The PDK used here is IHP SG13G2 with a modified .lib file: the timing, capacitance and power values were changed, while the .lef, .gds and wire RC files are unchanged. All results below are for the modified .lib, and differ from what the original PDK gives.

## config.mk

```make
export PLATFORM = ihp-sg13g2
export DESIGN_NAME = spi_master_param
export DESIGN_NICKNAME = d
export VERILOG_FILES = /design/src/rtl/spi_pkg.sv /design/src/rtl/spi_clk_gen.sv /design/src/rtl/spi_master_param.sv
export SDC_FILE = /design/constraint.sdc
export NUM_CORES = 1
export LEC_CHECK = 0
export BUFFER_PORTS_ARGS = -buffer_cell sg13g2_buf_2
export CAP_MARGIN = 10
export CELL_PAD_IN_SITES_DETAIL_PLACEMENT = 1
export CELL_PAD_IN_SITES_GLOBAL_PLACEMENT = 2
export CORE_MARGIN = 20
export CORE_UTILIZATION = 40
export DETAILED_ROUTE_END_ITERATION = 10
export HOLD_SLACK_MARGIN = 0.06
export LIB_FILES = /design/modified/sg13g2_stdcell_typ_1p20V_25C.lib
export PLACE_DENSITY_LB_ADDON = 0.1
export SLEW_MARGIN = 20
export SYNTH_ARGS = -nofsm -noshare
export SYNTH_HDL_FRONTEND = slang
export SYNTH_SLANG_ARGS = --single-unit
```

## constraint.sdc

```tcl
create_clock -name i_clock -period 1.55 [get_ports i_clock]
set_input_delay 0.0775 -clock i_clock [delete_from_list [all_inputs] [get_ports i_clock]]
set_output_delay 0.0775 -clock i_clock [all_outputs]
set_load 0.01 [all_outputs]
```

## src/rtl/spi_pkg.sv

```systemverilog
// Shared definitions for the SPI master: FSM state encoding, SPI mode
// constants and a latency helper for anyone scheduling around a transfer.
package spi_pkg;

  typedef enum logic [2:0] {
    IDLE     = 3'd0,
    SETUP    = 3'd1,
    TRANSFER = 3'd2,
    HOLD     = 3'd3,
    DONE     = 3'd4
  } spi_state_t;

  // Modes encoded as {cpol, cpha}
  localparam logic [1:0] SPI_MODE0 = 2'b00;
  localparam logic [1:0] SPI_MODE1 = 2'b01;
  localparam logic [1:0] SPI_MODE2 = 2'b10;
  localparam logic [1:0] SPI_MODE3 = 2'b11;

  // Cycles from the accepted start edge to the complete pulse
  function automatic int unsigned spi_latency(input int unsigned data_width,
                                              input int unsigned clk_div,
                                              input int unsigned cs_setup,
                                              input int unsigned cs_hold);
    return 1 + (cs_setup + 2 * data_width + cs_hold) * clk_div;
  endfunction

endpackage

```

## src/rtl/spi_clk_gen.sv

```systemverilog
// Divider tick generator: one-cycle tick every CLK_DIV cycles of i_clock,
// restarting a full period whenever clear is asserted.
module spi_clk_gen
  import spi_pkg::*;
#(
  parameter int CLK_DIV = 50
) (
  input  logic i_clock,
  input  logic i_reset,
  input  logic clear,
  output logic tick
);

  localparam int CW = $clog2(CLK_DIV);
  localparam logic [CW-1:0] RELOAD = CW'(CLK_DIV - 1);

  logic [CW-1:0] cnt;

  always_ff @(posedge i_clock) begin
    if (i_reset || clear) begin
      cnt <= RELOAD;
    end else if (cnt == '0) begin
      cnt <= RELOAD;
    end else begin
      cnt <= cnt - 1'b1;
    end
  end

  assign tick = (cnt == '0) && !clear;

endmodule

```

## src/rtl/spi_master_param.sv

```systemverilog
// Parametrised single-clock SPI master: all four modes, programmable SCLK
// divider, CS setup/hold in SCLK half-periods, and NUM_CS chip selects.
module spi_master_param
  import spi_pkg::*;
#(
  parameter int DATA_WIDTH = 16,
  parameter int CLK_DIV    = 50,
  parameter int CS_SETUP   = 2,
  parameter int CS_HOLD    = 2,
  parameter int NUM_CS     = 1,
  localparam int CS_SEL_W  = (NUM_CS > 1) ? $clog2(NUM_CS) : 1
) (
  input  logic                  i_clock,
  input  logic                  i_reset,
  input  logic                  enable,
  input  logic                  cpol,
  input  logic                  cpha,
  input  logic [CS_SEL_W-1:0]   cs_sel,
  input  logic                  start_transfer,
  input  logic [DATA_WIDTH-1:0] tx_data,
  output logic                  busy,
  output logic                  o_transaction_complete,
  output logic [DATA_WIDTH-1:0] rx_data,
  output logic                  MOSI,
  input  logic                  MISO,
  output logic [NUM_CS-1:0]     CS,
  output logic                  SCLK
);

  localparam int MAX_SH  = (CS_SETUP > CS_HOLD) ? CS_SETUP : CS_HOLD;
  localparam int MAX_TK  = (2 * DATA_WIDTH > MAX_SH) ? 2 * DATA_WIDTH : MAX_SH;
  localparam int CNT_W   = $clog2(MAX_TK + 1);
  localparam logic [CNT_W-1:0] SETUP_LAST = CNT_W'(CS_SETUP - 1);
  localparam logic [CNT_W-1:0] XFER_LAST  = CNT_W'(2 * DATA_WIDTH - 1);
  localparam logic [CNT_W-1:0] HOLD_LAST  = CNT_W'(CS_HOLD - 1);

  spi_state_t            state_q, state_nxt;
  logic [CNT_W-1:0]      cnt_q, cnt_nxt;
  logic                  start_p1;
  logic                  start_edge;
  logic                  cpha_q, cpha_nxt;
  logic [DATA_WIDTH-1:0] tx_sr_q, tx_sr_nxt;
  logic [DATA_WIDTH-1:0] rx_sr_q, rx_sr_nxt;
  logic [DATA_WIDTH-1:0] rx_data_nxt;
  logic [NUM_CS-1:0]     cs_nxt;
  logic                  sclk_nxt, mosi_nxt, busy_nxt, done_nxt;
  logic                  div_clear, div_tick;
  logic                  leading, final_edge, sample_en, shift_en;

  // Active-low one-hot select; an out-of-range index asserts nothing
  function automatic logic [NUM_CS-1:0] cs_decode(input logic [CS_SEL_W-1:0] sel);
    logic [NUM_CS-1:0] cs;
    cs = '1;
    for (int i = 0; i < NUM_CS; i++) begin
      if (sel == CS_SEL_W'(i)) cs[i] = 1'b0;
    end
    return cs;
  endfunction

  spi_clk_gen #(
    .CLK_DIV (CLK_DIV)
  ) u_clk_gen (
    .i_clock (i_clock),
    .i_reset (i_reset),
    .clear   (div_clear),
    .tick    (div_tick)
  );

  assign start_edge = start_transfer & ~start_p1;
  assign div_clear  = (state_q == IDLE) || (state_q == DONE);

  // Tick k of TRANSFER (k = cnt_q + 1) is a leading edge when k is odd
  assign leading    = ~cnt_q[0];
  assign final_edge = (cnt_q == XFER_LAST);
  assign sample_en  = leading ^ cpha_q;
  assign shift_en   = cpha_q ? leading : (~leading & ~final_edge);

  always_comb begin
    state_nxt   = state_q;
    cnt_nxt     = cnt_q;
    cpha_nxt    = cpha_q;
    tx_sr_nxt   = tx_sr_q;
    rx_sr_nxt   = rx_sr_q;
    rx_data_nxt = rx_data;
    cs_nxt      = CS;
    sclk_nxt    = SCLK;
    mosi_nxt    = MOSI;
    busy_nxt    = busy;
    done_nxt    = 1'b0;

    case (state_q)
      IDLE: begin
        sclk_nxt = cpol;
        mosi_nxt = 1'b0;
        if (start_edge && enable) begin
          state_nxt = SETUP;
          cnt_nxt   = '0;
          cpha_nxt  = cpha;
          cs_nxt    = cs_decode(cs_sel);
          busy_nxt  = 1'b1;
          // cpha=0 must present the MSB before the first (sampling) edge
          if (cpha) begin
            tx_sr_nxt = tx_data;
          end else begin
            tx_sr_nxt = {tx_data[DATA_WIDTH-2:0], 1'b0};
            mosi_nxt  = tx_data[DATA_WIDTH-1];
          end
        end
      end

      SETUP: begin
        if (div_tick) begin
          if (cnt_q == SETUP_LAST) begin
            state_nxt = TRANSFER;
            cnt_nxt   = '0;
          end else begin
            cnt_nxt = cnt_q + 1'b1;
          end
        end
      end

      TRANSFER: begin
        if (div_tick) begin
          sclk_nxt = ~SCLK;
          if (sample_en) begin
            rx_sr_nxt = {rx_sr_q[DATA_WIDTH-2:0], MISO};
          end
          if (shift_en) begin
            mosi_nxt  = tx_sr_q[DATA_WIDTH-1];
            tx_sr_nxt = {tx_sr_q[DATA_WIDTH-2:0], 1'b0};
          end
          if (final_edge) begin
            state_nxt = HOLD;
            cnt_nxt   = '0;
            mosi_nxt  = 1'b0;
          end else begin
            cnt_nxt = cnt_q + 1'b1;
          end
        end
      end

      HOLD: begin
        if (div_tick) begin
          if (cnt_q == HOLD_LAST) begin
            state_nxt   = DONE;
            cnt_nxt     = '0;
            cs_nxt      = '1;
            busy_nxt    = 1'b0;
            done_nxt    = 1'b1;
            rx_data_nxt = rx_sr_q;
          end else begin
            cnt_nxt = cnt_q + 1'b1;
          end
        end
      end

      DONE: begin
        state_nxt = IDLE;
      end

      default: begin
        state_nxt = IDLE;
      end
    endcase
  end

  // Registered control and outputs
  always_ff @(posedge i_clock) begin
    if (i_reset) begin
      state_q                <= IDLE;
      cnt_q                  <= '0;
      start_p1               <= 1'b0;
      cpha_q                 <= 1'b0;
      busy                   <= 1'b0;
      o_transaction_complete <= 1'b0;
      rx_data                <= '0;
      MOSI                   <= 1'b0;
      CS                     <= '1;
      SCLK                   <= 1'b0;
    end else begin
      state_q                <= state_nxt;
      cnt_q                  <= cnt_nxt;
      start_p1               <= start_transfer;
      cpha_q                 <= cpha_nxt;
      busy                   <= busy_nxt;
      o_transaction_complete <= done_nxt;
      rx_data                <= rx_data_nxt;
      MOSI                   <= mosi_nxt;
      CS                     <= cs_nxt;
      SCLK                   <= sclk_nxt;
    end
  end

  // Shift registers carry data only
  always_ff @(posedge i_clock) begin
    tx_sr_q <= tx_sr_nxt;
    rx_sr_q <= rx_sr_nxt;
  end

endmodule

```

## ihp-sg13g2_excerpts/config.mk

```make
# Some lines of ihp-sg13g2/config.mk
# A value set with ?= is a default, which the design's own settings replace.
export DONT_USE_CELLS += \
sg13g2_lgcp_1 \
sg13g2_sighold \
sg13g2_slgcp_1 \
sg13g2_dfrbp_2
export IO_PLACER_V ?= Metal2
export IO_PLACER_H ?= Metal3
export CORE_MARGIN ?= 17.5
export PLACE_DENSITY ?= 0.65
export MIN_ROUTING_LAYER    ?= Metal2
export MAX_ROUTING_LAYER    ?= Metal5
```

## ihp-sg13g2_excerpts/tech.lef

```lef
# Some lines of ihp-sg13g2/lef/sg13g2_tech.lef
LAYER Metal1
  TYPE ROUTING ;
  DIRECTION HORIZONTAL ;
  PITCH 0.42 ;
  WIDTH 0.16 ;
END Metal1
LAYER Metal2
  TYPE ROUTING ;
  DIRECTION VERTICAL ;
  PITCH 0.48 ;
  WIDTH 0.20 ;
END Metal2
LAYER Metal3
  TYPE ROUTING ;
  DIRECTION HORIZONTAL ;
  PITCH 0.42 ;
  WIDTH 0.20 ;
END Metal3
LAYER Metal4
  TYPE ROUTING ;
  DIRECTION VERTICAL ;
  PITCH 0.48 ;
  WIDTH 0.20 ;
END Metal4
LAYER Metal5
  TYPE ROUTING ;
  DIRECTION HORIZONTAL ;
  PITCH 0.42 ;
  WIDTH 0.20 ;
END Metal5
# Some lines of ihp-sg13g2/lef/sg13g2_stdcell.lef
SITE CoreSite
  CLASS CORE ;
  SIZE 0.48 BY 3.78 ;
END CoreSite
```

## ihp-sg13g2_excerpts/setRC.tcl

```tcl
# Some lines of ihp-sg13g2/setRC.tcl
# Resistance in kohm and capacitance in pF, per um of wire. Final timing uses extracted values instead.
set_layer_rc -layer Metal2 -resistance 2.53519E-03 -capacitance 1.69121E-04
set_layer_rc -layer Metal3 -resistance 1.54329E-03 -capacitance 1.82832E-04
set_layer_rc -layer Metal4 -resistance 6.31424E-04 -capacitance 1.66454E-04
set_layer_rc -layer Metal5 -resistance 6.84051E-04 -capacitance 8.57431E-05
set_wire_rc -signal -resistance 2.07259E-03 -capacitance 1.73072E-04
set_wire_rc -clock -resistance 2.48603E-03 -capacitance 1.44812E-04
```

## ihp-sg13g2_excerpts/modified/cells.lib

```liberty
/* Modified .lib (not the original IHP SG13G2 values) */
/* Excerpt of the modified library that the flow read. Cells: for some kinds of gate, the type with
   the most instances after synthesis of the first run. It also covers part of the worst setup path
   after layout of the first run. Some of that path's arcs have their delay table, with only the
   index points near the path's slews and loads. Of an arc's conditions, only those that set its
   delay on the path are kept. The other tables are samples, cut to their first index points. Other
   cells, attributes and tables are omitted. */
/* /design/modified/sg13g2_stdcell_typ_1p20V_25C.lib (modified) */
library (sg13g2_stdcell_typ_1p20V_25C) {
  delay_model : table_lookup;
  capacitive_load_unit (1,pf);
  leakage_power_unit : "1pW";
  time_unit : "1ns";
  voltage_unit : "1V";
  nom_voltage : 1.2;
  power_lut_template (POWER_7x7ds1) {
    variable_1 : input_transition_time;
    variable_2 : total_output_net_capacitance;
  }
  lu_table_template (TIMING_DELAY_7x7ds1) {
    variable_1 : input_net_transition;
    variable_2 : total_output_net_capacitance;
  }
  power_lut_template (passive_POWER_7x1ds1) {
    variable_1 : input_transition_time;
  }
  cell (sg13g2_a21oi_1) {
    area : 9.072;
    cell_leakage_power : 117.911;
    pin (Y) {
      direction : "output";
      function : "!((A1*A2)+B1)";
      internal_power () {
        related_pin : "B1";
        rise_power (POWER_7x7ds1) {
          index_1 ("0.0186, 0.0966, 0.174");
          index_2 ("0.001, 0.0234, 0.039");
          values ( \
            "0.00182997, 0.00219508, 0.0021614", \
            "0.00178146, 0.00199201, 0.0020312", \
            "0.00190712, 0.00192954, 0.0019781" \
          );
        }
      }
    }
    pin (A1) {
      direction : "input";
      capacitance : 0.00298378;
    }
    pin (A2) {
      direction : "input";
      capacitance : 0.003019;
    }
    pin (B1) {
      direction : "input";
      capacitance : 0.00284951;
    }
  }
  cell (sg13g2_a221oi_1) {
    area : 14.5152;
    pin (Y) {
      direction : "output";
      function : "!((A1*A2)+(B1*B2)+C1)";
      timing () {
        related_pin : "A2";
        timing_sense : negative_unate;
        timing_type : combinational;
        when : "(A1 * B1 * !B2 * !C1)";
        cell_rise (TIMING_DELAY_7x7ds1) {
          index_1 ("0.0186, 0.0966");
          index_2 ("0.001, 0.0234");
          values ( \
            "0.131669, 0.35329", \
            "0.165266, 0.388281" \
          );
        }
      }
    }
    pin (A1) {
      direction : "input";
      capacitance : 0.00293688;
    }
    pin (A2) {
      direction : "input";
      capacitance : 0.00297245;
    }
    pin (B1) {
      direction : "input";
      capacitance : 0.00289528;
    }
    pin (B2) {
      direction : "input";
      capacitance : 0.00299038;
    }
    pin (C1) {
      direction : "input";
      capacitance : 0.00282734;
    }
  }
  cell (sg13g2_and3_1) {
    area : 12.7008;
    cell_leakage_power : 142.262;
    pin (X) {
      direction : "output";
      function : "(A*B*C)";
      timing () {
        related_pin : "A";
        timing_sense : positive_unate;
        timing_type : combinational;
        cell_rise (TIMING_DELAY_7x7ds1) {
          index_1 ("0.0186, 0.0966");
          index_2 ("0.001, 0.0234, 0.039");
          values ( \
            "0.0737183, 0.135717, 0.171766", \
            "0.099794, 0.162211, 0.198497" \
          );
        }
      }
    }
    pin (A) {
      direction : "input";
      capacitance : 0.00240893;
    }
    pin (B) {
      direction : "input";
      capacitance : 0.00238869;
    }
    pin (C) {
      direction : "input";
      capacitance : 0.00239636;
    }
  }
  cell (sg13g2_buf_1) {
    area : 7.2576;
    cell_leakage_power : 65.087;
    pin (X) {
      direction : "output";
      function : "A";
      timing () {
        related_pin : "A";
        timing_sense : positive_unate;
        timing_type : combinational;
        cell_rise (TIMING_DELAY_7x7ds1) {
          index_1 ("0.174, 0.3294");
          index_2 ("0.0234, 0.039, 0.0648");
          values ( \
            "0.213474, 0.267929, 0.357849", \
            "0.25338, 0.307732, 0.397246" \
          );
        }
      }
    }
    pin (A) {
      direction : "input";
      capacitance : 0.00289714;
    }
  }
  cell (sg13g2_dfrbpq_1) {
    area : 48.9888;
    cell_leakage_power : 541.147;
    pin (Q) {
      direction : "output";
      function : "IQ";
      timing () {
        related_pin : "CLK";
        timing_sense : non_unate;
        timing_type : rising_edge;
        cell_rise (TIMING_DELAY_7x7ds1) {
          index_1 ("0.0186, 0.0966, 0.174");
          index_2 ("0.0234, 0.039, 0.0648");
          values ( \
            "0.276945, 0.33109, 0.420928", \
            "0.324627, 0.378918, 0.468307", \
            "0.356563, 0.410839, 0.500215" \
          );
        }
      }
    }
    pin (CLK) {
      direction : "input";
      capacitance : 0.00312974;
      internal_power () {
        rise_power (passive_POWER_7x1ds1) {
          index_1 ("0.0186, 0.0966, 0.174");
          values ( \
            "0.0135876, 0.0131124, 0.0131449" \
          );
        }
      }
    }
    pin (D) {
      direction : "input";
      capacitance : 0.00160417;
    }
    pin (RESET_B) {
      direction : "input";
      capacitance : 0.00574793;
    }
    ff (IQ,IQN) {
      clear : "RESET_B'";
      clocked_on : "CLK";
      next_state : "D";
    }
  }
  cell (sg13g2_inv_1) {
    area : 5.4432;
    cell_leakage_power : 67.4134;
    pin (Y) {
      direction : "output";
      function : "!(A)";
      timing () {
        related_pin : "A";
        timing_sense : negative_unate;
        timing_type : combinational;
        cell_rise (TIMING_DELAY_7x7ds1) {
          index_1 ("0.0186, 0.0966, 0.174");
          index_2 ("0.001, 0.0234");
          values ( \
            "0.0207703, 0.0857459", \
            "0.0402317, 0.128653", \
            "0.0499539, 0.16264" \
          );
        }
      }
    }
    pin (A) {
      direction : "input";
      capacitance : 0.00272408;
    }
  }
  cell (sg13g2_mux2_1) {
    area : 18.144;
    cell_leakage_power : 152.73;
    pin (X) {
      direction : "output";
      function : "(!S*A0)+(S*A1)";
      timing () {
        related_pin : "A0";
        timing_sense : positive_unate;
        timing_type : combinational;
        cell_rise (TIMING_DELAY_7x7ds1) {
          index_1 ("0.0186, 0.0966");
          index_2 ("0.001, 0.0234, 0.039");
          values ( \
            "0.0777625, 0.147273, 0.190965", \
            "0.112718, 0.182556, 0.226343" \
          );
        }
      }
      internal_power () {
        related_pin : "S";
        rise_power (POWER_7x7ds1) {
          index_1 ("0.0186, 0.0966, 0.174");
          index_2 ("0.001, 0.0234");
          values ( \
            "0.0103475, 0.0107814", \
            "0.0102434, 0.0106553", \
            "0.0102078, 0.010539" \
          );
        }
      }
    }
    pin (A0) {
      direction : "input";
      capacitance : 0.00300299;
    }
    pin (A1) {
      direction : "input";
      capacitance : 0.00311538;
    }
    pin (S) {
      direction : "input";
      capacitance : 0.00545433;
    }
  }
  cell (sg13g2_nand2_1) {
    area : 7.2576;
    cell_leakage_power : 44.6851;
    pin (Y) {
      direction : "output";
      function : "!(A*B)";
    }
    pin (A) {
      direction : "input";
      capacitance : 0.00297251;
    }
    pin (B) {
      direction : "input";
      capacitance : 0.00306746;
    }
  }
  cell (sg13g2_nand3_1) {
    area : 9.072;
    pin (Y) {
      direction : "output";
      function : "!(A*B*C)";
      timing () {
        related_pin : "B";
        timing_sense : negative_unate;
        timing_type : combinational;
        cell_fall (TIMING_DELAY_7x7ds1) {
          index_1 ("0.0966, 0.174, 0.3294");
          index_2 ("0.001, 0.0234");
          values ( \
            "0.0737498, 0.20745", \
            "0.0896863, 0.236788", \
            "0.111174, 0.28693" \
          );
        }
      }
    }
    pin (A) {
      direction : "input";
      capacitance : 0.00296616;
    }
    pin (B) {
      direction : "input";
      capacitance : 0.00309977;
    }
    pin (C) {
      direction : "input";
      capacitance : 0.00306855;
    }
  }
  cell (sg13g2_nor2_1) {
    area : 7.2576;
    cell_leakage_power : 42.291;
    pin (Y) {
      direction : "output";
      function : "!(A+B)";
      timing () {
        related_pin : "B";
        timing_sense : negative_unate;
        timing_type : combinational;
        cell_fall (TIMING_DELAY_7x7ds1) {
          index_1 ("0.0966, 0.174, 0.3294");
          index_2 ("0.001, 0.0234");
          values ( \
            "0.0319654, 0.0886379", \
            "0.0403623, 0.114076", \
            "0.0509632, 0.152114" \
          );
        }
      }
    }
    pin (A) {
      direction : "input";
      capacitance : 0.00328393;
    }
    pin (B) {
      direction : "input";
      capacitance : 0.00315258;
    }
  }
  cell (sg13g2_nor3_1) {
    area : 9.072;
    pin (Y) {
      direction : "output";
      function : "!(A+B+C)";
      timing () {
        related_pin : "B";
        timing_sense : negative_unate;
        timing_type : combinational;
        cell_rise (TIMING_DELAY_7x7ds1) {
          index_1 ("0.0186, 0.0966");
          index_2 ("0.0234, 0.039");
          values ( \
            "0.199922, 0.301127", \
            "0.221182, 0.322659" \
          );
        }
      }
    }
    pin (A) {
      direction : "input";
      capacitance : 0.00325186;
    }
    pin (B) {
      direction : "input";
      capacitance : 0.00326404;
    }
    pin (C) {
      direction : "input";
      capacitance : 0.00313066;
    }
  }
  cell (sg13g2_o21ai_1) {
    area : 9.072;
    cell_leakage_power : 87.3816;
    pin (Y) {
      direction : "output";
      function : "!((A1+A2)*B1)";
      timing () {
        related_pin : "A1";
        timing_sense : negative_unate;
        timing_type : combinational;
        cell_rise (TIMING_DELAY_7x7ds1) {
          index_1 ("0.0186, 0.0966, 0.174");
          index_2 ("0.001, 0.0234, 0.039");
          values ( \
            "0.0501311, 0.16772, 0.248238", \
            "0.0715112, 0.192024, 0.272754", \
            "0.085413, 0.212824, 0.293849" \
          );
        }
      }
    }
    pin (A1) {
      direction : "input";
      capacitance : 0.00354013;
    }
    pin (A2) {
      direction : "input";
      capacitance : 0.00350763;
    }
    pin (B1) {
      direction : "input";
      capacitance : 0.00337011;
    }
  }
  cell (sg13g2_or2_1) {
    area : 9.072;
    cell_leakage_power : 57.4475;
    pin (X) {
      direction : "output";
      function : "(A+B)";
      timing () {
        related_pin : "A";
        timing_sense : positive_unate;
        timing_type : combinational;
        cell_rise (TIMING_DELAY_7x7ds1) {
          index_1 ("0.0186, 0.0966");
          index_2 ("0.001, 0.0234, 0.039");
          values ( \
            "0.045657, 0.0990962, 0.134277", \
            "0.0757596, 0.129623, 0.164846" \
          );
        }
      }
    }
    pin (A) {
      direction : "input";
      capacitance : 0.00318469;
    }
    pin (B) {
      direction : "input";
      capacitance : 0.00296328;
    }
  }
  cell (sg13g2_tiehi) {
    area : 7.2576;
    cell_leakage_power : 29.6137;
    pin (L_HI) {
      direction : "output";
      function : "1";
    }
  }
  cell (sg13g2_xnor2_1) {
    area : 14.5152;
    cell_leakage_power : 118.808;
    pin (Y) {
      direction : "output";
      function : "!(A^B)";
      timing () {
        related_pin : "A";
        timing_sense : non_unate;
        timing_type : combinational;
        cell_rise (TIMING_DELAY_7x7ds1) {
          index_1 ("0.0186, 0.0966, 0.174");
          index_2 ("0.001, 0.0234, 0.039");
          values ( \
            "0.0375333, 0.128626, 0.190679", \
            "0.0565371, 0.150822, 0.213127", \
            "0.0683426, 0.169993, 0.232836" \
          );
        }
      }
    }
    pin (A) {
      direction : "input";
      capacitance : 0.00781429;
    }
    pin (B) {
      direction : "input";
      capacitance : 0.00707275;
    }
  }
}
```

(results with the modified .lib)
# Use of the excerpt's cells after synthesis of the first run
# synth_cell_usage
cell	count	total_area_um2
dfrbpq_1	70	3429.2
a21oi_1	56	508.0
nand2_1	42	304.8
nor2_1	32	232.2
mux2_1	26	471.7
buf_1	9	65.3
nor3_1	8	72.6
o21ai_1	8	72.6
inv_1	8	43.5
nand3_1	7	63.5
a221oi_1	4	58.1
and3_1	4	50.8
xnor2_1	2	29.0
or2_1	2	18.1
tiehi	1	7.3
types not in the excerpt (22)	64	812.8
total	343	6239.7

# Slew, load and delay along the final worst setup path of the first run
# Extracted parasitics: loads include the wires, and delays are computed at the effective capacitance, not at the whole load.
# layout_path_start
path_kind	reg-to-reg
launch_clk_at_ns	0.4805
# layout_path_arcs
cell	arc	edges	input_wire_delay_ns	input_transition_ns	load_cap_pF	cell_delay_ns
dfrbpq_1	CLK->Q	rise->rise	0.0000	0.0474	0.0331	0.3276
buf_1	A->X	rise->rise	0.0009	0.1743	0.0418	0.2773
nor2_1	B->Y	rise->fall	0.0007	0.2195	0.0155	0.0963
nor3_1	B->Y	fall->rise	0.0001	0.0720	0.0288	0.2490
nand3_1	B->Y	rise->fall	0.0008	0.2829	0.0039	0.1266
a221oi_1	A2->Y	fall->rise	0.0000	0.0829	0.0029	0.1779
# layout_path_end
t_arrival_ns	1.7377
t_required_ns	1.8506
setup_slack_ns	0.1130

(results with the modified .lib)
==> metrics.csv, run 1 <==
metric,value,unit
share of the clock period used by the worst path after layout,92.71,%
cell with the biggest individual delay on the critical path,sg13g2_dfrbpq_1,
pwr/cell area,596.6,mW/mm^2
total negative slack,0,ns
die area,0.02719,sq mm
routed via count divided by cell count,5.170,
Metal4 WL post-DR,84,um
overflow left after global routing,0,
Clock H-tree levels,4,
top-area cell type share of the netlist area,54.96,%
crit path capture type,flop,
count of TritonRoute iterations in the first routing pass,4,
Worst Max-Slew Pin Slew,0.3269,ns
Vias,2792,
detailed placement HPWL,8778,um
clock skew,0.003100,ns
utilization after layout,55.10,%
combined area of all synthesized cells,0.006240,sq mm
fraction of layout cells with a size suffix above 1,17.96,%
largest net degree at the start of global routing,17,
kind of launch point of the worst setup path,flop,
Area Growth Syn to Fin,32.80,%
placer congestion estimate,0.4965,
worst path setup slack after routing,0.1130,ns
clock insertion delay at the later pin of the skew report,0.48,ns
top fanout value on the critical path,7,
number of buffers on the longest clock path,2,
number of max-fanout violations in the final report,1,
largest incremental delay on the critical path,0.33,ns
first-pass GRT wire length,18920,um
cell accounting for the most synthesized area,sg13g2_dfrbpq_1,
commonest register cell after synthesis,sg13g2_dfrbpq_1,
"most common cell after layout, fill and taps aside",sg13g2_tiehi,
number of hold violations in the final report,0,
number of ports placed on the die boundary,45,
average wire per standard cell,21.54,um
maximum achievable frequency,695.9,MHz
maxcap violations,0,
total clock buffers created by CTS,17,
Core Box Area,0.01504,sq mm
total of warnings raised by yosys,1,
Taps Inserted,0,
overall track demand over capacity in global routing,6.231,%
worst setup slack after placement,-0.02442,ns
wire length on Metal3,4843,um
final-stage net count,556,
endpoint arrival time on the critical path,1.74,ns
initial standard-cell utilization of the core,41.49,%
worst ir drop on vdd,6.966,mV
die outline width,164.9,um
Tightest Hold Check Type,in2reg,
number of antenna cells inserted,0,
wire length on Metal2,6704,um
aggregate routed wire length,11630,um
final critical path time including I/O delays and setup,1.437,ns
TritonCTS Sinks,70,
violated checks,max-fanout violations,
number of antenna violations at the first check in global routing,0,
Final Slew Violations,0,
"Cell Chain, Critical Path","buf_1, nor2_1, nor3_1, nand3_1, a221oi_1",
outcome,finished with violations,
# DRC,0,
CP Data Required Time,1.85,ns
count of cell types in the netlist,37,
quantity of I/O buffers inserted on ports,44,
vertical die dimension,164.9,um
standard-cell row count,32,
final number of setup-violating endpoints,0,
Filler cells,1013,
vias in the first global route,3025,
number of nets still failing antenna checks after routing,0,
category of the critical setup timing path,reg2reg,
Design Power,4.943,mW
clock transition at the registers of the reported paths,0.05,ns
cell count after synthesis,343,
clock tree from TritonCTS,built,
worst slew margin relative to its limit,86.96,%
clock tree root driver cell,sg13g2_buf_4,
"leading cell types in the layout, fill and taps excluded","sg13g2_tiehi (70), sg13g2_dfrbpq_1 (68), sg13g2_buf_2 (60), sg13g2_a21oi_1 (56), sg13g2_nand2_1 (42)",
leakage power,239.4,nW
DRT iter0 DRCs,108,
mean post-synth cell area,18.19,sq um
synthesis-stage register bit count,70,
sequential fraction of the synthesis area,54.96,%
largest cells by area after synthesis,"sg13g2_dfrbpq_1 (55%), sg13g2_a21oi_1 (8.1%), sg13g2_mux2_1 (7.6%)",
[synth_stat cells, types with 6 or more instances]
library cell,n
sg13g2_nand2_1,42
sg13g2_a21oi_1,56
sg13g2_mux2_1,26
sg13g2_nor2b_1,20
sg13g2_buf_1,9
sg13g2_nand3_1,7
sg13g2_nor2_1,32
sg13g2_o21ai_1,8
sg13g2_dfrbpq_1,70
sg13g2_mux2_2,6
sg13g2_inv_1,8
sg13g2_nor3_1,8
[through the flow]
| step | cells | area [sq um] | hold WS, ns |
|---|---|---|---|
| after floorplan | 412 | 6741 | 0.1622 |
| after global placement | 478 | 7263 | 0.2328 |
| after detailed placement | 478 | 7263 | 0.2393 |
| after CTS | 536 | 8237 | 0.06085 |
| after global routing | 540 | 8286 | 0.09538 |
| final | 540 | 8286 | 0.06793 |
[where the power goes]
part / internal [mW] / switching, mW
registers: 3.14 / 0.0400
logic: 0.169 / 0.111
clock network: 0.909 / 0.570
total: 4.22 / 0.720
[worst paths after layout]
kind | slack, ns | endpoint | depth (start not counted) | startpoint
setup / recovery | 0.11 | cnt_q[3] | 5 | state_q[1]
setup reg to reg | 0.11 | cnt_q[3] | 5 | state_q[1]
hold reg to reg | 0.36 | rx_data[0] | 2 | rx_data[0]
hold / removal | 0.07 | cpha_q | 4 | cpha
[per-layer routing]
layer   GRT usage, %  part of all wire [%]
Metal5             0                     0
Metal4             0                  0.72
Metal3         9.321                    42
Metal2         16.42                    58
[cell type report]
| type | count | area [sq um] | share of cell area, % |
|---|---|---|---|
| tie | 70 | 508.0 | 6.131 |
| sequential | 70 | 3433 | 41.43 |
| clock buffer | 27 | 482.6 | 5.824 |
| inverter | 8 | 43.55 | 0.5255 |
| timing repair buffer | 119 | 1281 | 15.46 |
| multi-input combinational | 246 | 2538 | 30.63 |
[critical path, delay by kind of cell, from the launching register on]
kind / cells / cell delay (ns)
compound gates: 1 / 0.18
buf+inv: 1 / 0.28
flops: 1 / 0.33
simple gates: 3 / 0.48
[state kept, by name (all words and copies together) (netlist names)]
| signal | flops |
|---|---|
| tx_sr_q | 16 |
| start_p1 | 1 |
| o_transaction_complete | 1 |
| u_clk_gen.cnt | 6 |
| rx_data | 16 |
| cpha_q | 1 |
| CS | 1 |
| state_q | 3 |
| busy | 1 |
| MOSI | 1 |
| rx_sr_q | 16 |
| cnt_q | 6 |
| SCLK | 1 |
[timing repair]
item,CTS,global route
setup buffers,2,5
setup endpoints to repair,14,40
hold buffers,29,0
endpoints found under the hold margin,27,0
pin swaps,1,0
gates resized for setup,1,5
[cells by family after synthesis]
| logic type | share of synthesized area (%) |
|---|---|
| xor+xnor | 0.9305 |
| buf+inv | 4.275 |
| mux | 9.480 |
| flops | 54.96 |
| simple gates | 19.22 |
| compound gates | 11.02 |
| other cells | 0.1163 |
Note: power is estimated with default switching activity, not from simulation.
==> run 2, diff against run 1 <==
==> constraint.sdc (replaced) <==
create_clock -name i_clock -period 1.55 [get_ports i_clock]
set_input_delay 0.155 -clock i_clock [delete_from_list [all_inputs] [get_ports i_clock]]
set_output_delay 0.155 -clock i_clock [all_outputs]
set_load 0.01 [all_outputs]
(results with the modified .lib)
==> metrics.csv, run 2 (synthesis results as in run 1) <==
metric,value,unit
outcome,finished with violations,
violated checks,max-fanout violations,
number of ports placed on the die boundary,45,
placer congestion estimate,0.4964,
quantity of I/O buffers inserted on ports,44,
internal power of the cells,4.200,mW
detailed placement HPWL,8862,um
termination of the worst setup path,rx_data[6],
endpoint arrival time on the critical path,1.76,ns
count of TritonRoute iterations in the first routing pass,4,
clock skew,0.003791,ns
CP Data Required Time,1.87,ns
worst hold slack,0.08193,ns
clock tree root driver cell,sg13g2_buf_4,
number of max-fanout violations in the final report,1,
final critical path time including I/O delays and setup,1.436,ns
number of antenna violations at the first check in global routing,0,
routed via count divided by cell count,5.188,
# DRC,0,
overall track demand over capacity in global routing,6.220,%
"most common cell after layout, fill and taps aside",sg13g2_tiehi,
minimum setup slack among reg-to-reg paths,0.11,ns
pwr/cell area,609.4,mW/mm^2
Net Sw Frac,14.72,%
buffering stage count on the worst path with inverters included,3,
Area Growth Syn to Fin,29.54,%
Final Slew Violations,0,
Core Box Area,0.01504,sq mm
number of nets still failing antenna checks after routing,0,
overflow left after global routing,0,
crit path capture type,flop,
maximum achievable frequency,696.4,MHz
Flop pwr share,64.6,%
power dissipated by switching net loads,0.7252,mW
Taps Inserted,0,
combinational fraction of design power,5.2,%
largest incremental delay on the critical path,0.27,ns
standard-cell row count,32,
die outline width,164.9,um
clock transition at the registers of the reported paths,0.05,ns
cell depth of the worst flop-to-flop path,8,
final number of setup-violating endpoints,0,
fraction of layout cells with a size suffix above 1,18.18,%
cell with the biggest individual delay on the critical path,sg13g2_dfrbpq_2,
leakage power,245.3,nW
vertical die dimension,164.9,um
share of total power in the clock network,30.2,%
utilization after layout,53.75,%
final-stage net count,544,
number of hold violations in the final report,0,
"leading cell types in the layout, fill and taps excluded","sg13g2_tiehi (70), sg13g2_dfrbpq_1 (68), sg13g2_buf_2 (60), sg13g2_a21oi_1 (56), sg13g2_nand2_1 (42)",
Crit. Startpoint,u_clk_gen.cnt[1],
clock tree from TritonCTS,built,
startpoint of the most critical register-to-register path,u_clk_gen.cnt[1],
"Cell Count, Final, Fillers Out",528,
category of the critical setup timing path,reg2reg,
number of buffers on the longest clock path,2,
Tightest Hold Check Type,in2reg,
first-pass GRT wire length,19070,um
vias in the first global route,3022,
kind of launch point of the worst setup path,flop,
Crit Reg-Reg Endpoint,rx_data[6],
worst ir drop on vdd,8.693,mV
maxcap violations,0,
CP top delay family,buffers and inverters,
initial standard-cell utilization of the core,41.49,%
die area,0.02719,sq mm
placed instance count,478,
average wire per standard cell,22.04,um
Clock H-tree levels,4,
aggregate routed wire length,11640,um
Vias,2739,
number of antenna cells inserted,0,
largest registers,"rx_data: 16 flops, rx_sr_q: 16 flops, tx_sr_q: 16 flops",
worst slew margin relative to its limit,86.49,%
share of the clock period used by the worst path after layout,92.65,%
"most used cell, CP",sg13g2_buf_2,
total clock buffers created by CTS,17,
total stage count of the critical path,8,
top fanout value on the critical path,8,
clock insertion delay at the later pin of the skew report,0.48,ns
"Cell Chain, Critical Path","nor4_2, buf_2, and2_1, nand4_1, buf_1, buf_2, nand2_1, a21oi_1",
TritonCTS Sinks,70,
Worst Max-Slew Pin Slew,0.3389,ns
RSZ-0062 raised after global routing,false,
Design Power,4.926,mW
DRT iter0 DRCs,102,
largest net degree at the start of global routing,17,
-- run 2: stage by stage --
| step | setup slack, ns | TNS (ns) | area (sq um) |
|---|---|---|---|
| global placement | 0.002766 | 0 | 7263 |
| finish | 0.1140 | 0 | 8083 |
| CTS | 0.03294 | 0 | 8025 |
| detailed placement | -0.04958 | -0.4057 | 7263 |
| floorplan | 0.1554 | 0 | 6741 |
| global route | 0.01434 | 0 | 8083 |
-- run 2: worst min-delay path by stage --
stage               slack, ns           start  cells past startpoint          end
finish                   0.08     tx_data[15]                      4  tx_sr_q[15]
global route             0.07      tx_data[6]                      5   tx_sr_q[7]
CTS                      0.06     tx_data[12]                      5  tx_sr_q[13]
detailed placement       0.31         i_reset                      2         SCLK
global placement         0.31         i_reset                      2         SCLK
floorplan                0.24  start_transfer                      1     start_p1
-- run 2: cell type report --
class                           instances  area [sq um]
Clock buffer                           27         482.6
Fill cell                            1026          6955
Inverter                                8         43.55
Multi-Input combinational cell        246          2538
Sequential cell                        70          3433
Tie cell                               70         508.0
Timing Repair Buffer                  107          1078
-- run 2: repair_timing --
action                                  CTS  global route
hold buffers                             16             1
setup buffers                             1             5
pin swaps                                 1             1
hold endpoints to repair                 14             1
endpoints found under the setup margin   14            30
resized for setup                         4             3
-- run 2: tightest hold or removal path, delay by kind of cell --
family                 cells  cell delay [ns]
buffers and inverters      1             0.08
AO/OA/AOI/OAI              2             0.15
multiplexers               1             0.12
-- run 2: layer usage --
layer	track usage (%)	routed length (um)	part of all wire, %
Metal2	16.42	6750	58
Metal3	9.282	4785	41
Metal4	0	100	0.86
Metal5	0	0	0
-- run 2: power by group through the flow --
stage | clock network (mW) | registers (mW) | logic [mW]
CTS | 1.53 | 3.18 | 0.251
global placement | 0 | 3.23 | 0.218
global route | 1.61 | 3.19 | 0.284
finish | 1.49 | 3.18 | 0.255
floorplan | 0 | 3.22 | 0.167
detailed placement | 0 | 3.23 | 0.222
